$ cat src/rtl/cd_mult_seq_if.sv
// cd_mult_seq_if
// Operand/result handshake bundle for the iterative carry-disregard
// multiplier.
//   in_valid/in_ready  : operand handshake (master -> slave)
//   in_a, in_b         : multiplicand (WA bits) and multiplier (WB bits), unsigned
//   in_k               : carry-disregard column count K (KW bits)
//   out_valid/out_ready: result handshake (slave -> master)
//   out_r              : approximate product (WA+WB bits)
//   busy               : slave is running or holding a result
// master = producer/consumer side, slave = the multiplier.
interface cd_mult_seq_if #(
  parameter int WA = 8,
  parameter int WB = 4,
  parameter int KW = $clog2(WA + WB + 1)
);
  logic              in_valid;
  logic              in_ready;
  logic [WA-1:0]     in_a;
  logic [WB-1:0]     in_b;
  logic [KW-1:0]     in_k;
  logic              out_valid;
  logic              out_ready;
  logic [WA+WB-1:0]  out_r;
  logic              busy;

  modport master (
    output in_valid, in_a, in_b, in_k, out_ready,
    input  in_ready, out_valid, out_r, busy
  );

  modport slave (
    input  in_valid, in_a, in_b, in_k, out_ready,
    output in_ready, out_valid, out_r, busy
  );
endinterface

$ cat src/rtl/cd_mult_seq.sv
// cd_mult_seq
// Iterative carry-disregard approximate multiplier. One partial-product
// row (one bit of B) is accumulated per cycle. Columns below K combine by
// XOR (carries dropped); columns K and above add with full carry, with
// zero carry-in at column K. K=0 gives the exact product, K>=N pure XOR.
// Ports:
//   clk   : clock, all state changes on rising edge
//   rst_n : synchronous active-low reset
//   bus   : cd_mult_seq_if.slave (operand/result handshake, busy)
// Parameters: WA, WB operand widths; KW width of K; EARLY_EXIT stops the
// row loop once no set B bits remain.
module cd_mult_seq #(
  parameter int WA         = 8,
  parameter int WB         = 4,
  parameter int KW         = $clog2(WA + WB + 1),
  parameter int EARLY_EXIT = 0
) (
  input logic          clk,
  input logic          rst_n,
  cd_mult_seq_if.slave bus
);
  localparam int N  = WA + WB;
  localparam int IW = (WB > 1) ? $clog2(WB) : 1;
  localparam logic [N:0] ONE_WIDE = {{N{1'b0}}, 1'b1};

  typedef enum logic [1:0] {
    IDLE = 2'd0,
    RUN  = 2'd1,
    DONE = 2'd2
  } state_t;

  state_t        state, state_next;
  logic [WA-1:0] a_reg, a_next;
  logic [WB-1:0] b_reg, b_next;
  logic [KW-1:0] k_reg, k_next;
  logic [N-1:0]  acc, acc_next;
  logic [IW-1:0] idx, idx_next;
  logic          out_valid, out_valid_next;
  logic [N-1:0]  out_r, out_r_next;

  logic [KW-1:0] k_eff;
  logic [N-1:0]  pp;
  logic [N-1:0]  low_mask;
  logic [N-1:0]  hi_sum;
  logic [N-1:0]  row_sum;
  logic [IW:0]   idx_inc;
  logic          last_row;

  // K larger than the product width behaves exactly like K=N.
  assign k_eff = (bus.in_k > KW'(N)) ? KW'(N) : bus.in_k;

  // Row datapath: low K columns XOR, upper columns are one aligned add
  // whose carry-in is zero because the low part never feeds it.
  always_comb begin
    pp       = b_reg[idx] ? ({{WB{1'b0}}, a_reg} << idx) : '0;
    low_mask = N'((ONE_WIDE << k_reg) - ONE_WIDE);
    hi_sum   = (acc >> k_reg) + (pp >> k_reg);
    row_sum  = ((acc ^ pp) & low_mask) | (hi_sum << k_reg);
  end

  // idx_inc is one bit wider so idx=WB-1 does not wrap to zero before
  // the early-exit shift.
  assign idx_inc  = {1'b0, idx} + {{IW{1'b0}}, 1'b1};
  assign last_row = (idx == IW'(WB - 1)) ||
                    ((EARLY_EXIT != 0) && ((b_reg >> idx_inc) == '0));

  always_comb begin
    state_next     = state;
    a_next         = a_reg;
    b_next         = b_reg;
    k_next         = k_reg;
    acc_next       = acc;
    idx_next       = idx;
    out_valid_next = out_valid;
    out_r_next     = out_r;
    case (state)
      IDLE: begin
        if (bus.in_valid) begin
          a_next     = bus.in_a;
          b_next     = bus.in_b;
          k_next     = k_eff;
          acc_next   = '0;
          idx_next   = '0;
          state_next = RUN;
        end
      end
      RUN: begin
        acc_next = row_sum;
        idx_next = idx + IW'(1);
        if (last_row) begin
          out_valid_next = 1'b1;
          out_r_next     = row_sum;
          state_next     = DONE;
        end
      end
      DONE: begin
        if (bus.out_ready) begin
          out_valid_next = 1'b0;
          state_next     = IDLE;
        end
      end
      default: begin
        state_next     = IDLE;
        out_valid_next = 1'b0;
      end
    endcase
  end

  always_ff @(posedge clk) begin
    if (!rst_n) begin
      state     <= IDLE;
      a_reg     <= '0;
      b_reg     <= '0;
      k_reg     <= '0;
      acc       <= '0;
      idx       <= '0;
      out_valid <= 1'b0;
      out_r     <= '0;
    end else begin
      state     <= state_next;
      a_reg     <= a_next;
      b_reg     <= b_next;
      k_reg     <= k_next;
      acc       <= acc_next;
      idx       <= idx_next;
      out_valid <= out_valid_next;
      out_r     <= out_r_next;
    end
  end

  assign bus.in_ready  = (state == IDLE);
  assign bus.busy      = (state == RUN) || (state == DONE);
  assign bus.out_valid = out_valid;
  assign bus.out_r     = out_r;
endmodule

$ cat src/flat_wrapper.sv
// flat-port wrapper written by rule: the top's interface ports become plain ports
module cd_mult_seq_flat 
#(
  parameter int WA         = 8,
  parameter int WB         = 4,
  parameter int KW         = $clog2(WA + WB + 1),
  parameter int EARLY_EXIT = 0
)
  (clk, rst_n, bus_in_valid, bus_in_a, bus_in_b, bus_in_k, bus_out_ready, bus_in_ready, bus_out_valid, bus_out_r, bus_busy);
  cd_mult_seq_if #(.WA(WA), .WB(WB), .KW(KW)) bus_i ();
  input logic clk;
  input logic rst_n;
  input wire logic [$bits(bus_i.in_valid)-1:0] bus_in_valid;
  input wire logic [$bits(bus_i.in_a)-1:0] bus_in_a;
  input wire logic [$bits(bus_i.in_b)-1:0] bus_in_b;
  input wire logic [$bits(bus_i.in_k)-1:0] bus_in_k;
  input wire logic [$bits(bus_i.out_ready)-1:0] bus_out_ready;
  output wire logic [$bits(bus_i.in_ready)-1:0] bus_in_ready;
  output wire logic [$bits(bus_i.out_valid)-1:0] bus_out_valid;
  output wire logic [$bits(bus_i.out_r)-1:0] bus_out_r;
  output wire logic [$bits(bus_i.busy)-1:0] bus_busy;
  assign bus_i.in_valid = bus_in_valid;
  assign bus_i.in_a = bus_in_a;
  assign bus_i.in_b = bus_in_b;
  assign bus_i.in_k = bus_in_k;
  assign bus_i.out_ready = bus_out_ready;
  assign bus_in_ready = bus_i.in_ready;
  assign bus_out_valid = bus_i.out_valid;
  assign bus_out_r = bus_i.out_r;
  assign bus_busy = bus_i.busy;
  cd_mult_seq #(.WA(WA), .WB(WB), .KW(KW), .EARLY_EXIT(EARLY_EXIT)) u_core (.clk(clk), .rst_n(rst_n), .bus(bus_i));
endmodule
$ cat config.mk
export PLATFORM = asap7
export DESIGN_NAME = cd_mult_seq_flat
export DESIGN_NICKNAME = d
export VERILOG_FILES = /design/src/rtl/cd_mult_seq_if.sv /design/src/rtl/cd_mult_seq.sv /design/src/flat_wrapper.sv
export SDC_FILE = /design/constraint.sdc
export NUM_CORES = 1
export LEC_CHECK = 0
export BUFFER_PORTS_ARGS = -buffer_cell BUFx2_ASAP7_75t_R
export CAP_MARGIN = 20
export CORE_MARGIN = 1
export CORE_UTILIZATION = 50
export CORNER = TC
export DETAILED_ROUTE_END_ITERATION = 10
export MAX_ROUTING_LAYER = M5
export PLACE_DENSITY = 0.79
export SYNTH_ARGS = -nofsm -noshare
export SYNTH_HDL_FRONTEND = slang
export SYNTH_SLANG_ARGS = --single-unit
$ cat constraint.sdc
# times in ps, capacitances in fF
create_clock -name clk -period 1310 [get_ports clk]
set_input_delay 262 -clock clk [delete_from_list [all_inputs] [get_ports clk]]
set_output_delay 262 -clock clk [all_outputs]
set_load 1 [all_outputs]
==> metrics.cfg, run 1 <==
[clocking]
cts_setup_buffers = 0
clk_pin_slew_ps = 28
htreeDepth = 2
clk_latency_ps = 60
cts_buffers = 5
tritoncts = built
hold_buffers = 0
root_buffer = BUFx4
cts_resized = 0
clk_path_buf_depth = 2
cts.sinks = 45

[finish]
final_util = 0.530
area_growth_pct = 4.40
nNetsFinal = 674
drive_gt1_frac = 0.401
antenna_cells = 0

[yosys]
synth_cells = 653
synth-compound-area-share = 0.380
synth-seq-cells = 45
synth_fp_nets = 674
syn_area_um2 = 75.5
synthXorXnorAreaFrac = 0.0511
synth_area_leader_cell = DFFHQNx1
ys_warn_count = 1
async_flop_share = 0
yosys.area_share.adder = 0.0114
synth_seq_area_share = 0.174
synth_top_area_share = 0.174
synth_cell_types = 42
synth_ff_type = DFFHQNx1
syn_avg_cell_area_um2 = 0.116
synth_comb_area_leader = compound AO/OA/AOI/OAI gates
synth_area_leaders = DFFHQNx1, OA211x2, NAND2x1
synthSimpleGateAreaFrac = 0.309

[critical_path]
critPathTopFamily = compound AO/OA/AOI/OAI gates
crit_slowest_cell = INVx1
reg2reg_to = u_core.bus.out_r[10]$_SDFFE_PN0P_
reg2reg_from = u_core.k_reg[0]$_SDFFE_PN0P_
crit_chain = BUFx3 -> INVx1 -> OA211x2 -> OR3x1 -> OA211x2 -> AOI21x1 -> AO31x2 -> INVx1 -> FAx1 -> XNOR2x2 -> XNOR2x2 -> AOI21x1 -> AO22x1 -> AO21x1 -> AO32x1 -> OR2x2 -> OR4x1 -> OA211x2
arrival_ps = 853
startpoint_type = flip-flop
cp_data_required_time_ps = 1367
end_kind = flip-flop
crit_buf_inv = 3
cp_max_fo = 44
critPathMaxStageDelay_ps = 121
ff2ff_setup_slack_ps = 514
path_class = reg -> reg
path_common_cell = OA211x2
r2r_cells = 18

[routing]
wl_m3_um = 891
routed_wl_um = 1750
drc = 0
drt_iter0_drc = 190
vias_per_cell = 8.52
wl_m4_um = 196
wire_per_inst_um = 2.35
dr.pass1.iters = 4
antenna_left = 0
m2Wirelength_um = 628
vias = 6338

[power]
leakagePower_nw = 72.6
p_per_area_nw_per_um2 = 2010
power_mw = 0.159
vdd_drop_max_uv = 843

[global_route]
grt_start_max_net_pins = 56
grt_pass1_vias = 5461
gr-total-overflow = 0
grt_first_pass_wirelength_um = 2730
grt_use_total = 0.131

[floorplan]
die-area_um2 = 204
core-area_um2 = 149
die_h_um = 14.3
start_util = 0.507
ios = 35
die_w_um = 14.3
row_count = 45

[sta]
tns_ps = 0
slew_headroom = 0.273
fin_hold_ws_ps = 56.9
hold_viol = 0
fin_crit_sh = 0.608
fmax_mhz = 1260
setup_viol = 0
slew_violations = 0
clock_skew_ps = 3.98
fin_crit_ps = 796
worstMarginPinSlew_ps = 233
rsz0062_at_grt = no
timing.final.ws_setup_ps = 514

[outcome]
status = finished, final reports clean

[placement]
portBuffers = 34
gp_congestion = 0.722
place_hpwl_um = 1340
place_ws_ps = 541

[hold_path]
whs_endpoint = u_core.bus.out_valid$_SDFFE_PN0P_
min_from = u_core.bus.out_valid$_SDFFE_PN0P_
hold_depth = 1
hp-class = reg -> reg

[job]
cap_viol_max_count = 0

cells in the final DEF (no fill, tap or decap), drive strengths merged, types with 6 or more instances in the layout:
| cell type | instances |
|---|---|
| NAND3 | 6 |
| AO22 | 8 |
| BUF | 43 |
| AO32 | 22 |
| AND4 | 8 |
| AOI21 | 13 |
| AO21 | 40 |
| OAI21 | 8 |
| XOR2 | 6 |
| AO221 | 11 |
| NAND2 | 67 |
| AO211 | 8 |
| NOR2 | 20 |
| DFFHQN | 45 |
| AND2 | 52 |
| OR4 | 10 |
| OA21 | 39 |
| OR2 | 22 |
| XNOR2 | 18 |
| OA211 | 52 |
| OR3 | 30 |
| AND3 | 30 |
| INV | 52 |
| AO31 | 6 |
power breakdown:
group | switching [mW] | total (mW) | leakage (nW) | internal (mW)
combinational | 0.0389 | 0.0734 | 60.4 | 0.0344
sequential | 0.00500 | 0.0486 | 10.1 | 0.0436
clock | 0.0140 | 0.0368 | 2.10 | 0.0228
area by class of cell:
cell class | instances | area [µm²]
Fill cell | 757 | 70.1
Multi-Input combinational cell | 514 | 56.8
Sequential cell | 45 | 13.1
Tap cell | 90 | 2.62
Timing Repair Buffer | 35 | 2.57
Inverter | 52 | 2.27
Clock buffer | 8 | 1.46
routing by layer:
layer,global-route usage,part of all wire,up-vias
M2,0.233,0.36,3403
M7,-,0,-
M4,0.0222,0.11,56
M1,-,-,2384
M3,0.212,0.51,495
M5,0.0167,0.021,0
M6,-,0,0
worst max-delay path by stage:
stage | from | to | depth (start not counted)
after floorplan | u_core.k_reg[1]$_SDFFE_PN0P_ | u_core.bus.out_r[10]$_SDFFE_PN0P_ | 18
after detailed placement | u_core.k_reg[0]$_SDFFE_PN0P_ | u_core.bus.out_r[10]$_SDFFE_PN0P_ | 18
after global routing | u_core.k_reg[0]$_SDFFE_PN0P_ | u_core.bus.out_r[10]$_SDFFE_PN0P_ | 18
after CTS | u_core.k_reg[0]$_SDFFE_PN0P_ | u_core.bus.out_r[10]$_SDFFE_PN0P_ | 18
after global placement | u_core.k_reg[0]$_SDFFE_PN0P_ | u_core.bus.out_r[10]$_SDFFE_PN0P_ | 18
final | u_core.k_reg[0]$_SDFFE_PN0P_ | u_core.bus.out_r[10]$_SDFFE_PN0P_ | 18
logic make-up (layout without fill, tap and decap cells):
| logic type | after synthesis | after routing |
|---|---|---|
| buffers and inverters | 94 | 95 |
| adders and majority gates | 6 | 6 |
| DFF | 45 | 45 |
| AOI/OAI and AO/OA | 231 | 231 |
| xor gates and xnor gates | 24 | 24 |
| and+or+nand+nor | 253 | 253 |
worst register-to-register path: stages (launching register included):
cell and delay, ps:
DFFHQNx1 53, BUFx3 64, INVx1 136, OA211x2 97, OR3x1 30, OA211x2 40, AOI21x1 20, AO31x2 31
INVx1 13, FAx1 29, XNOR2x2 44, XNOR2x2 32, AOI21x1 13, AO22x1 41, AO21x1 25, AO32x1 30
OR2x2 24, OR4x1 40, OA211x2 33
Yosys cell counts, types with 3 or more instances:
| cell type | n |
|---|---|
| OA21x2 | 39 |
| AOI221x1 | 4 |
| OAI21x1 | 8 |
| OR2x2 | 22 |
| MAJx2 | 5 |
| AOI21x1 | 13 |
| AO22x1 | 8 |
| BUFx6f | 3 |
| NAND2x1 | 66 |
| XNOR2x2 | 17 |
| AO32x1 | 22 |
| NOR3x1 | 5 |
| AO221x1 | 11 |
| AND4x1 | 8 |
| AO211x2 | 8 |
| AO21x1 | 40 |
| AOI22x1 | 5 |
| INVx1 | 52 |
| BUFx2 | 35 |
| NAND3x1 | 6 |
| AOI211x1 | 4 |
| XOR2x2 | 6 |
| OA211x2 | 52 |
| AO31x2 | 6 |
| AND2x2 | 52 |
| OR3x1 | 30 |
| OA31x2 | 5 |
| AND3x1 | 30 |
| NOR2x1 | 20 |
| DFFHQNx1 | 45 |
| BUFx3 | 4 |
| OR4x1 | 9 |
stage by stage:
stage / area [µm²] / std cells
floorplan: 75.5 / 653
global placement: 77.4 / 736
detailed placement: 77.4 / 736
CTS: 78.9 / 744
global route: 78.9 / 744
finish: 78.9 / 744
Power figures use the tool's default switching activity.
==> run 2, diff against run 1 <==
clock period = 800 ps   (was 1310 ps; I/O delays follow)
==> metrics.cfg, run 2 (same netlist as run 1, synthesis figures left out) <==
[routing]
dr.pass1.iters = 5
routed_wl_um = 1780
drt_iter0_drc = 188
wl_m3_um = 932
vias_per_cell = 8.53
wire_per_inst_um = 2.36
wl_m4_um = 190
vias = 6414
antenna_left = 0
drc = 0
m2Wirelength_um = 625

[finish]
drive_gt1_frac = 0.408
final_common_cell = NAND2x1
antenna_cells = 0
most-common-layout-cells = NAND2x1, INVx1, AND2x2, OA211x2, DFFHQNx1
area_growth_pct = 4.40
nFillCells = 784
final_util = 0.530
nNetsFinal = 682

[job]
cap_viol_max_count = 0

[critical_path]
ff2ff_setup_slack_ps = 129
crit_chain = BUFx3 -> NAND2x1 -> OA211x2 -> AO21x1 -> OA211x2 -> AOI21x1 -> AO31x2 -> INVx1 -> FAx1 -> XNOR2x2 -> XNOR2x2 -> AOI21x1 -> AO22x1 -> AO21x1 -> AO32x1 -> OR2x2 -> OR4x1 -> OA211x2
cp_max_fo = 39
critPathMaxStageDelay_ps = 77
crit_slowest_cell = DFFHQNx1
path_class = reg -> reg
crit_buf_inv = 2
end_kind = flip-flop
reg2reg_from = u_core.k_reg[0]$_SDFFE_PN0P_
cp_data_required_time_ps = 856
startpoint_type = flip-flop
reg2reg_to = u_core.bus.out_r[10]$_SDFFE_PN0P_
critPathTopFamily = compound AO/OA/AOI/OAI gates
path_common_cell = OA211x2
r2r_cells = 18
arrival_ps = 727

[power]
leakagePower_nw = 72.6
vdd_drop_max_uv = 841
p_per_area_nw_per_um2 = 3000

[clocking]
cts_buffers = 5
tritoncts = built
cts_resized = 0
cts.sinks = 45
clk_pin_slew_ps = 28
hold_buffers = 0
clk_path_buf_depth = 2
root_buffer = BUFx4
clk_latency_ps = 59
htreeDepth = 2
cts_setup_buffers = 0

[sta]
fin_crit_ps = 671
setup_viol = 0
rsz0062_at_grt = no
fin_crit_sh = 0.839
hold_viol = 0
slew_headroom = 0.396
clock_skew_ps = 4.57
tns_ps = 0
fmax_mhz = 1490
slew_violations = 0
worstMarginPinSlew_ps = 193

[global_route]
grt_use_total = 0.135
grt_first_pass_wirelength_um = 2830
grt_start_max_net_pins = 46
grt_pass1_vias = 5689
gr-total-overflow = 0

[hold_path]
hold_depth = 1
hp-class = reg -> reg
whs_endpoint = u_core.bus.out_valid$_SDFFE_PN0P_
min_from = u_core.bus.out_valid$_SDFFE_PN0P_

[floorplan]
ios = 35
die-area_um2 = 204
die_h_um = 14.3
start_util = 0.507
die_w_um = 14.3
core-area_um2 = 149
row_count = 45

[outcome]
status = finished, final reports clean

[placement]
place_hpwl_um = 1410
portBuffers = 34
gp_congestion = 0.763

[run 2: cell types whose count changed in the layout (fill, tap and decap cells not counted)]
cell	change
BUFx24	-2
BUFx3	+8
INVx3	+1
INVx5	+1
[run 2: final cells by class]
class	count	area, µm²	area share
Sequential cell	45	13.1	0.167
Multi-Input combinational cell	514	56.8	0.720
Timing Repair Buffer	43	3.27	0.0414
Clock inverter	2	0.175	0.00222
Tap cell	90	2.62	0.0333
Inverter	52	2.27	0.0288
Clock buffer	6	0.583	0.00740
[run 2: power breakdown]
part / internal (mW) / switching (mW)
Combinational: 0.0567 / 0.0678
Clock: 0.0139 / 0.0226
Sequential: 0.0713 / 0.00460
Total: 0.142 / 0.0949
[run 2: routing by layer]
metal	GRT usage	part of all wire	vias to the layer above
M2	0.234	0.35	3470
M7	-	0	-
M4	0.0197	0.11	48
M3	0.228	0.52	496
M6	-	0	0
M1	-	-	2400
M5	0.0151	0.017	0
[run 2: metrics by stage]
| step | area [µm²] | std cells | setup WS (ps) | power, mW | hold WS, ps |
|---|---|---|---|---|---|
| floorplan | 75.5 | 653 | 227 | 0.187 | 55.0 |
| global placement | 78.1 | 744 | 162 | 0.199 | 57.8 |
| detailed placement | 78.1 | 744 | 153 | 0.201 | 58.8 |
| CTS | 78.9 | 752 | 149 | 0.235 | 58.5 |
| global route | 78.9 | 752 | 121 | 0.243 | 62.4 |
| finish | 78.9 | 752 | 129 | 0.237 | 58.0 |
[run 2: worst max-delay path by stage]
stage,from,cells past startpoint,slack (ps),endpoint
global route,u_core.k_reg[0]$_SDFFE_PN0P_,18,121,u_core.acc[10]$_SDFFE_PN0P_
CTS,u_core.k_reg[0]$_SDFFE_PN0P_,18,149,u_core.bus.out_r[10]$_SDFFE_PN0P_
finish,u_core.k_reg[0]$_SDFFE_PN0P_,18,129,u_core.bus.out_r[10]$_SDFFE_PN0P_
global placement,u_core.k_reg[0]$_SDFFE_PN0P_,18,162,u_core.bus.out_r[10]$_SDFFE_PN0P_
floorplan,u_core.k_reg[1]$_SDFFE_PN0P_,18,227,u_core.bus.out_r[10]$_SDFFE_PN0P_
detailed placement,u_core.k_reg[0]$_SDFFE_PN0P_,18,153,u_core.bus.out_r[10]$_SDFFE_PN0P_
==> run 3, diff against run 2 <==
clock period = 680 ps   (was 800 ps; I/O delays follow)
==> metrics.cfg, run 3 (same netlist as run 1, synthesis figures left out) <==
[outcome]
status = finished, final reports clean

[routing]
drt_iter0_drc = 188
vias = 6399
wire_per_inst_um = 2.39
antenna_left = 0
vias_per_cell = 8.49
dr.pass1.iters = 4
drc = 0
routed_wl_um = 1800

[placement]
place_hpwl_um = 1430
place_inst = 746
gp_congestion = 0.755
portBuffers = 34
place_ws_ps = 37.4

[global_route]
grt_pass1_vias = 5737
grt_first_pass_wirelength_um = 2860
grt_use_total = 0.135
gr-total-overflow = 0
grt_start_max_net_pins = 46
m2_usage = 0.239
grt_use_m3 = 0.222
gr-usage-m4 = 0.0195
busiest_layer = M2

[finish]
nNetsFinal = 684
fin_cells = 754
final_common_cell = NAND2x1
antenna_cells = 0
most-common-layout-cells = NAND2x1, INVx1, AND2x2, OA211x2, DFFHQNx1
nFillCells = 780
final_util = 0.532
area_growth_pct = 4.86
drive_gt1_frac = 0.410

[sta]
slew_violations = 0
tns_ps = 0
clock_skew_ps = 4.85
setup_viol = 0
slew_headroom = 0.377
worstMarginPinSlew_ps = 199
timing.final.ws_setup_ps = 30.3
rsz0062_at_grt = no
fin_crit_sh = 0.955
fmax_mhz = 1540
hold_viol = 0
fin_crit_ps = 650

[critical_path]
critPathMaxStageDelay_ps = 81
cp_data_required_time_ps = 737
arrival_ps = 707
crit_slowest_cell = DFFHQNx1
cp_max_fo = 13
startpoint_type = flip-flop
end_kind = flip-flop
critPathTopFamily = compound AO/OA/AOI/OAI gates
path_class = reg -> reg
crit_chain = INVx1 -> AO211x2 -> AND2x2 -> NOR3x1 -> OAI21x1 -> AO31x2 -> INVx1 -> FAx1 -> XNOR2x2 -> XNOR2x2 -> AOI21x1 -> AO22x1 -> AO21x1 -> AO32x1 -> OR2x2 -> OR4x1 -> OA211x2
crit_buf_inv = 2

[power]
power_mw = 0.280
p_per_area_nw_per_um2 = 3530
internal-power_mw = 0.167
leakagePower_nw = 73.5
p_sw_mw = 0.112
pwr-share-seq = 0.320
power_frac_clock = 0.154
power_switching_share = 0.401
power_frac_comb = 0.525
vdd_drop_max_uv = 1180

[hold_path]
hp-class = reg -> reg

[clocking]
cts.sinks = 45
root_buffer = BUFx4
clk_path_buf_depth = 2
clk_latency_ps = 59
cts_resized = 0
cts_setup_buffers = 0
tritoncts = built
clk_pin_slew_ps = 27
hold_buffers = 0
cts_buffers = 5
htreeDepth = 2

[floorplan]
die-area_um2 = 204
core-area_um2 = 149
row_count = 45
ios = 35
die_w_um = 14.3
die_h_um = 14.3
start_util = 0.507

[job]
cap_viol_max_count = 0

run 3: final cells by class:
class,instances,area (µm²),area share
clock inverters,2,0.175,0.00221
inverters,52,2.27,0.0287
clock buffers,6,0.583,0.00736
multi-input cells,514,56.8,0.717
flip-flops and latches,45,13.1,0.166
repair buffers,45,3.62,0.0456
well taps,90,2.62,0.0331
run 3: final timing paths:
| check | startpoint | endpoint | slack (ps) | cells after the start |
|---|---|---|---|---|
| max reg2reg | u_core.idx[0]$_SDFFE_PN0P_ | u_core.bus.out_r[10]$_SDFFE_PN0P_ | 30 | 17 |
| max | u_core.idx[0]$_SDFFE_PN0P_ | u_core.bus.out_r[10]$_SDFFE_PN0P_ | 30 | 17 |
| min | u_core.bus.out_valid$_SDFFE_PN0P_ | u_core.bus.out_valid$_SDFFE_PN0P_ | 57 | 1 |
| min reg2reg | u_core.bus.out_valid$_SDFFE_PN0P_ | u_core.bus.out_valid$_SDFFE_PN0P_ | 57 | 1 |
run 3: metal layers:
layer,wire [µm],share of wire
M4,197,0.11
M6,0,0
M7,0,0
M5,45,0.025
M3,929,0.52
M2,629,0.35
run 3: stage by stage:
stage	area, µm²	hold WS, ps
floorplan	75.5	55.0
global placement	78.5	57.5
detailed placement	78.5	58.0
CTS	79.2	57.8
global route	79.2	60.1
finish	79.2	56.9
run 3: power groups by stage:
stage | logic, mW | registers (mW) | clock network [mW]
after detailed placement | 0.144 | 0.0930 | 0
after global routing | 0.152 | 0.0899 | 0.0454
after global placement | 0.142 | 0.0929 | 0
after CTS | 0.145 | 0.0896 | 0.0431
after floorplan | 0.129 | 0.0910 | 0
final | 0.147 | 0.0897 | 0.0431
